`config.mk`:
```
export PLATFORM = ihp-sg13g2
export DESIGN_NAME = hazard_ctrl
export DESIGN_NICKNAME = d
export VERILOG_FILES = /design/src/rtl/mips_pkg.sv /design/src/rtl/hazard_lu_detect.sv /design/src/rtl/hazard_ctrl.sv
export SDC_FILE = /design/constraint.sdc
export NUM_CORES = 1
export LEC_CHECK = 0
export ABC_AREA = 1
export BUFFER_PORTS_ARGS = -buffer_cell sg13g2_buf_1
export CAP_MARGIN = 20
export CORE_UTILIZATION = 50
export CTS_BUF_LIST = sg13g2_buf_4 sg13g2_buf_8 sg13g2_buf_16
export DETAILED_ROUTE_END_ITERATION = 7
export PLACE_DENSITY_LB_ADDON = 0.05
export SYNTH_ARGS = -nofsm -noshare
export SYNTH_HDL_FRONTEND = slang
export SYNTH_SLANG_ARGS = --single-unit
```
`constraint.sdc`:
```
create_clock -name clk -period 1.6 [get_ports clk]
set_input_delay 0.08 -clock clk [delete_from_list [all_inputs] [get_ports clk]]
set_output_delay 0.08 -clock clk [all_outputs]
set_load 0.01 [all_outputs]
```
`src/rtl/mips_pkg.sv`:
```
// mips_pkg: shared types, widths and helpers for the MIPS pipeline control blocks
package mips_pkg;
  typedef enum logic [1:0] {RUN, MEM_WAIT, ERROR} hazard_state_t;
  localparam int REG_W = 5;
  localparam int CNT_W_DEF = 16;
  function automatic logic [31:0] sat_inc(input logic [31:0] v, input logic [31:0] lim);
    return (v == lim) ? v : v + 32'd1;
  endfunction
endpackage

```
`src/rtl/hazard_lu_detect.sv`:
```
// hazard_lu_detect: combinational load-use hazard comparator between ID and ID/EX
// ports: ID source fields (id_rs, id_rt, id_uses_rt), ID/EX load info (idex_MemRead, idex_rt) -> hazard
module hazard_lu_detect
  import mips_pkg::*;
(
  input  logic             idex_MemRead,
  input  logic [REG_W-1:0] idex_rt,
  input  logic [REG_W-1:0] id_rs,
  input  logic [REG_W-1:0] id_rt,
  input  logic             id_uses_rt,
  output logic             hazard
);
  assign hazard = idex_MemRead && idex_rt != '0 &&
                  (idex_rt == id_rs || (id_uses_rt && idex_rt == id_rt));
endmodule

```
`src/rtl/hazard_ctrl.sv`:
```
// hazard_ctrl: pipeline enable/flush sequencing for load-use stalls, MEM-stage branch flushes and memory freezes
// ports: clk/rst; ID and ID/EX hazard fields; EX/MEM branch and memory controls; mem_ready in;
//        per-register enables and flushes, mem_req, sticky mem_err and saturating stall/flush counters out
module hazard_ctrl
  import mips_pkg::*;
#(
  parameter int CNT_W       = CNT_W_DEF,
  parameter int MEM_TIMEOUT = 64,
  parameter int TO_W        = 8
) (
  input  logic             clk,
  input  logic             rst,
  input  logic [REG_W-1:0] id_rs,
  input  logic [REG_W-1:0] id_rt,
  input  logic             id_uses_rt,
  input  logic             idex_MemRead,
  input  logic [REG_W-1:0] idex_rt,
  input  logic             exmem_Branch,
  input  logic             exmem_zero,
  input  logic             exmem_MemRead,
  input  logic             exmem_MemWrite,
  input  logic             mem_ready,
  output logic             pc_write,
  output logic             ifid_en,
  output logic             ifid_flush,
  output logic             idex_en,
  output logic             idex_flush,
  output logic             exmem_en,
  output logic             exmem_flush,
  output logic             mem_req,
  output logic             mem_err,
  output logic [CNT_W-1:0] stall_cnt,
  output logic [CNT_W-1:0] flush_cnt
);
  localparam logic [CNT_W-1:0] CNT_MAX = '1;
  hazard_state_t   state;
  logic [TO_W-1:0] timer;
  logic            memop, lu, frz, br, lus, tmo, stall_inc;
  hazard_lu_detect u_lu (
    .idex_MemRead(idex_MemRead),
    .idex_rt     (idex_rt),
    .id_rs       (id_rs),
    .id_rt       (id_rt),
    .id_uses_rt  (id_uses_rt),
    .hazard      (lu)
  );
  assign memop = exmem_MemRead | exmem_MemWrite;
  assign frz = state == ERROR || (state == MEM_WAIT && !mem_ready) ||
               (state == RUN && memop && !mem_ready);
  // branch and load-use only act in RUN and only when memory is not freezing the pipe
  assign br  = state == RUN && !frz && exmem_Branch && exmem_zero;
  assign lus = state == RUN && !frz && !br && lu;
  assign tmo = MEM_TIMEOUT != 0 && timer == TO_W'(MEM_TIMEOUT);
  assign stall_inc = (frz && state != ERROR) || lus;
  assign pc_write    = rst || (!frz && !lus);
  assign ifid_en     = rst || (!frz && !lus);
  assign idex_en     = rst || !frz;
  assign exmem_en    = rst || !frz;
  assign ifid_flush  = rst || br;
  assign idex_flush  = rst || br || lus;
  assign exmem_flush = rst || br;
  assign mem_req     = !rst && state != ERROR && memop;
  always_ff @(posedge clk) begin
    if (rst) begin
      state     <= RUN;
      timer     <= '0;
      mem_err   <= 1'b0;
      stall_cnt <= '0;
      flush_cnt <= '0;
    end else begin
      if (stall_inc) stall_cnt <= CNT_W'(sat_inc(32'(stall_cnt), 32'(CNT_MAX)));
      if (br) flush_cnt <= CNT_W'(sat_inc(32'(flush_cnt), 32'(CNT_MAX)));
      if (state == RUN && memop && !mem_ready) begin
        state <= MEM_WAIT;
        timer <= TO_W'(1);
      end else if (state == MEM_WAIT && mem_ready) begin
        state <= RUN;
        timer <= '0;
      end else if (state == MEM_WAIT && tmo) begin
        state   <= ERROR;
        mem_err <= 1'b1;
      end else if (state == MEM_WAIT) begin
        timer <= timer + TO_W'(1);
      end
    end
  end
endmodule

```
; Word level (Yosys, flattened, before mapping)
; Cells that the tools add are included.
[op_classes]
addsub = 3
n_mul = 0
div_mod_pow = 0
n_lt_le_gt_ge = 0
eq_ne = 9
n_shift = 0
mux = 7
n_bitwise = 6
n_reduce_logical = 40
[ops]
columns = op, count
row1 = $add A16 B1 Y16 const B, 2
row2 = $eq A16 B16 Y1 const B, 2
row3 = $logic_and A1 B1 Y1, 17
row4 = $eq A5 B5 Y1, 2
row5 = $add A8 B1 Y8 const B, 1
row6 = $eq A8 B7 Y1 const B, 1
row7 = $logic_or A1 B1 Y1, 8
row8 = $reduce_and A2 Y1, 4
row9 = $mux W1, 7
row10 = $reduce_bool A3 Y1, 2
row11 = $logic_not A1 Y1, 5
row12 = $not A1 Y1, 5
row13 = $reduce_bool A5 Y1, 1
row14 = $ne A3 B3 Y1 const B, 1
row15 = $reduce_and A3 Y1, 1
row16 = $reduce_or A3 Y1, 1
row17 = $eq A2 B1 Y1 const B, 1
row18 = $eq A2 B2 Y1 const B, 1
row19 = $logic_not A2 Y1, 1
row20 = $ne A2 B2 Y1 const B, 1
row21 = $or A1 B1 Y1, 1
[word_totals]
register_bits = 43
latchBits = 0
ramBits = 0
rom_bits = 0
in_bits = 24
output_inout_bits = 41
elab_cells = 72
memories = 0

; Logic depth before layout (Yosys ltp)
[depth]
ltp_word = 14
ltp_mapped = 16
ltp_nobuf = 16

; Hierarchy
; Synthesis repeated with hierarchy kept, for this count alone.
[hier_totals]
hier_cells = 336
hier_area_um2 = 4661.2
[modules_own_cells]
columns = mod, n_inst, cells_per_inst, area_per_inst_um2, seq_area_each_um2
row1 = hazard_ctrl, 1, 302, 4347.3, 2106.5
row2 = hazard_lu_detect, 1, 34, 313.9, 0.0

; Worst setup path before layout
; OpenSTA, ideal clock, no wires.
[synth_path]
path_kind = flip-flop to flip-flop
startpoint = register flush_cnt[0]
endpoint = register flush_cnt[9]
setup_time_ns = 0.119
t_arrival_ns = 1.521
required_ns = 1.481
path_slack_ns = -0.040
path_stages_with_launch = 13
path_buffers = 1
synth_period_minus_slack_ns = 1.640
path_cell_list = dfrbpq_1 -> nand2_2 -> nor3_2 -> nand4_1 -> nor3_2 -> nand4_1 -> nor3_2 -> nand3_1 -> buf_4 -> nand2_2 -> inv_4 -> nor2_1 -> nor2_1
[synth_via]
elab_chain_cells = 3
elab_cells_between_ends = 4
cone_classes = add/sub (1) / eq/ne (1) / bitwise (1) / reduce/logical (1)
[synth_lines]
columns = item, line_no
row1 = from (decl), hazard_ctrl.sv:33  ; output logic [CNT_W-1:0] flush_cnt
row2 = from (signal assigned), hazard_ctrl.sv:72  ; if (br) flush_cnt <= CNT_W'(sat_inc(32'(flush_cnt), 32'(CNT_MAX)));
row3 = "parallel branches: the longest is 3 deep, another holds $add A16 B1 Y16", --
; Parallel ways; which one is timed is not known.
; A chain may end at the register's enable or synchronous reset.

; Worst setup path in the final report
[layout_path]
startpoint = register stall_cnt[1]
endpoint = register stall_cnt[10]
[layout_via]
elab_chain_cells = 3
elab_cells_between_ends = 4
cone_classes = add/sub (1) / eq/ne (1) / bitwise (1) / reduce/logical (1)
[layout_lines]
columns = item, line_no
row1 = from (decl), hazard_ctrl.sv:32  ; output logic [CNT_W-1:0] stall_cnt,
row2 = from (signal assigned), hazard_ctrl.sv:71  ; if (stall_inc) stall_cnt <= CNT_W'(sat_inc(32'(stall_cnt), 32'(CNT_MAX)));
row3 = "parallel branches: the longest is 3 deep, another holds $add A16 B1 Y16", --
; Parallel ways; which one is timed is not known.

==> impl_metrics.json <==
{
  "outcome": "finished, violations left",
  "violations": "negative setup slack",
  "power.density_mw_per_mm2": 368.6,
  "grt_pass1_vias": 2434,
  "yosys.area.top_type_share": 0.4558,
  "final_max_slew_viol_count": 0,
  "die_w_um": 131.1,
  "ioPinCount": 65,
  "nets": 505,
  "max-slew-margin-rel": 0.9153,
  "clk_latency_ns": 0.23,
  "finalHoldViolations": 0,
  "grt_use_total": 0.07123,
  "port_buffers": 64,
  "grt_max_degree": 9,
  "h-tree-depth": 3,
  "synth_area_leaders": "dfrbpq_1 (46%), nor2_1 (8.8%), nand2_1 (8.2%), xnor2_1 (6.0%), nand3_1 (5.7%)",
  "dp_hpwl_um": 6889,
  "synth_top_flop_cell": "dfrbpq_1",
  "grt_pass1_wl_um": 13950,
  "clockBufferDepth": 2,
  "wl_um": 9055,
  "dp_slack_ns": -0.03859,
  "ant_nets": 0,
  "rows": 25,
  "tritoncts": "done",
  "yosysMostFrequentCell": "nor2_1",
  "stdcell_count": 486,
  "path_clk_slew_ns": 0.05,
  "synth_seq_cells": 43,
  "crit_chain": "nand2_2 -> nor2_2 -> nand2_1 -> nor2b_1 -> nand2_1 -> nor2b_1 -> nand2_1 -> nor2_2 -> nand3_1 -> nor2b_1 -> nand4_1 -> buf_2 -> nand2_2 -> nand2_1 -> a21oi_2",
  "die_y_um": 131.1,
  "via_per_inst": 5.025,
  "dp.cells": 456,
  "total_power_mw": 2.198,
  "antenna_found_initial": 0,
  "rsz0062_at_grt": "true",
  "cpMostUsedCell": "nand2_1",
  "drtIter0Drc": 112,
  "drive_gt1_frac": 0.1543,
  "synth.cell_area_mm2": 0.004621,
  "critPathMaxFanout": 6,
  "place.gp.congestion": 0.5015,
  "hp-start": "rst",
  "placed_area_mm2": 0.005496,
  "start_kind": "flip-flop",
  "cap_violations": 0,
  "skew_ns": 0.004165,
  "synth_area_per_cell_um2": 13.88,
  "cts_buffers": 9,
  "dieArea_mm2": 0.01720,
  "max_stage_delay_ns": 0.19,
  "syn_inst": 333,
  "wl_per_cell_um": 18.63,
  "drv_fanout": 0,
  "max_freq_mhz": 607.0,
  "core-area_mm2": 0.009027,
  "synth_common_cells": "nor2_1 (56), nand2_1 (52), dfrbpq_1 (43), inv_1 (36), nand3_1 (29)",
  "vias": 2442,
  "hold_path.class": "primary input to flip-flop",
  "fin_crit_sh": 1.030,
  "crit_type": "flip-flop to flip-flop",
  "ctsHoldBuffers": 0,
  "taps": 0,
  "period_needed_ns": 1.647,
  "setup_slack_ns": -0.04748,
  "worst_pin_slew_ns": 0.2123,
  "synth_cell_type_count": 29,
  "peakVddDrop_mv": 3.888,
  "reg2reg_from": "stall_cnt[1]$_SDFFE_PP0P_",
  "drt_first_pass_iters": 4,
  "worstSetupStartpoint": "stall_cnt[1]$_SDFFE_PP0P_",
  "p_leak_nw": 213.6,
  "r2r_slack_ns": -0.05,
  "slowest_stage": "dfrbpq_1",
  "setup-tns-final_ns": -0.04941,
  "synth_seq_area_share": 0.4558,
  "antenna-diode-count": 0,
  "post-route-drc-count": 0,
  "setup_violations": 4,
  "yosys.area.top_type": "dfrbpq_1",
  "clockRootBuffer": "buf_4",
  "yosys_warnings": 1,
  "worstPathRequired_ns": 1.71,
  "cp.arrival_ns": 1.75,
  "overflow": 0,
  "area_growth_pct": 29.01,
  "cts.sinks": 43,
  "endpoint_kind": "flip-flop",
  "design_area_mm2": 0.005962,
  "initial_core_util": 0.5120
}
[cells in the final DEF, fill, tap and decap left out, types with 13 or more instances in the layout]
cell,instances
buf_4,13
nand2_1,39
tiehi,43
dfrbpq_1,39
buf_1,95
a21oi_1,14
nor2_1,40
nand2_2,15
xnor2_1,19
nor2_2,19
inv_1,43
nand3_1,29
[metrics by stage]
| step | hold WS, ns | utilization |
|---|---|---|
| floorplan | 0.2542 | - |
| global placement | 0.2899 | 0.6088 |
| detailed placement | 0.3029 | 0.6088 |
| CTS | 0.08761 | 0.6295 |
| global route | 0.09995 | 0.6605 |
| finish | 0.08272 | 0.6605 |
[flip-flops by register name, summed over array words and instances, names as in the netlist]
register and cells:
flush_cnt 16, timer 8, mem_err 1, stall_cnt 16, state 2
[power by group]
part	internal [mW]	total, mW	switching (mW)
clock network	0.220	0.480	0.260
registers	1.49	1.50	0.0145
logic	0.0844	0.216	0.132
total	1.79	2.20	0.406
[layer usage]
metal | GRT usage | vias to the layer above | wire length (um)
Metal3 | 0.1059 | 50 | 3674
Metal1 | - | 1354 | -
Metal5 | 0 | - | 0
Metal2 | 0.1895 | 1038 | 5066
Metal4 | 0.0005485 | 0 | 314
[worst max-delay path, delay by kind of cell, from the launching register on]
family                 cells  cell delay, ns
DFF                        1            0.19
buffers and inverters      1            0.13
and+or+nand+nor           13            1.09
AOI/OAI and AO/OA          1            0.08
[cells by family (layout without fill, tap and decap cells)]
logic type             count (synthesis)  in the layout  synth area share
XOR/XNOR                              23             23           0.07224
buffers and inverters                 51            162           0.07695
AND/OR/NAND/NOR                      184            184            0.3302
flip-flops                            43             43            0.4558
AO/OA/AOI/OAI                         31             31           0.06320
other                                  1             43          0.001570
[final cells by class]
cell class,instances,area (um2)
fillers,483,3065
tie cells,43,312.1
clock buffers,9,130.6
repair buffers,107,834.6
inverters,39,221.4
flip-flops and latches,43,2114
clock inverters,7,38.10
multi-input cells,238,2312
[what timing repair did]
item / in CTS / in global routing
setup endpoints to repair: 14 / 32
pin swaps: 0 / 11
setup buffers: 1 / 13
resized for setup: 4 / 44
cloned: 0 / 0
[worst paths after layout]
path,endpoint,cells past startpoint
max,stall_cnt[10]$_SDFFE_PP0P_,15
max reg2reg,stall_cnt[10]$_SDFFE_PP0P_,15
min,timer[0]$_SDFFE_PP0P_,2
min reg2reg,flush_cnt[8]$_SDFFE_PP0P_,2
No activity file was read; power rests on OpenSTA's default activity.
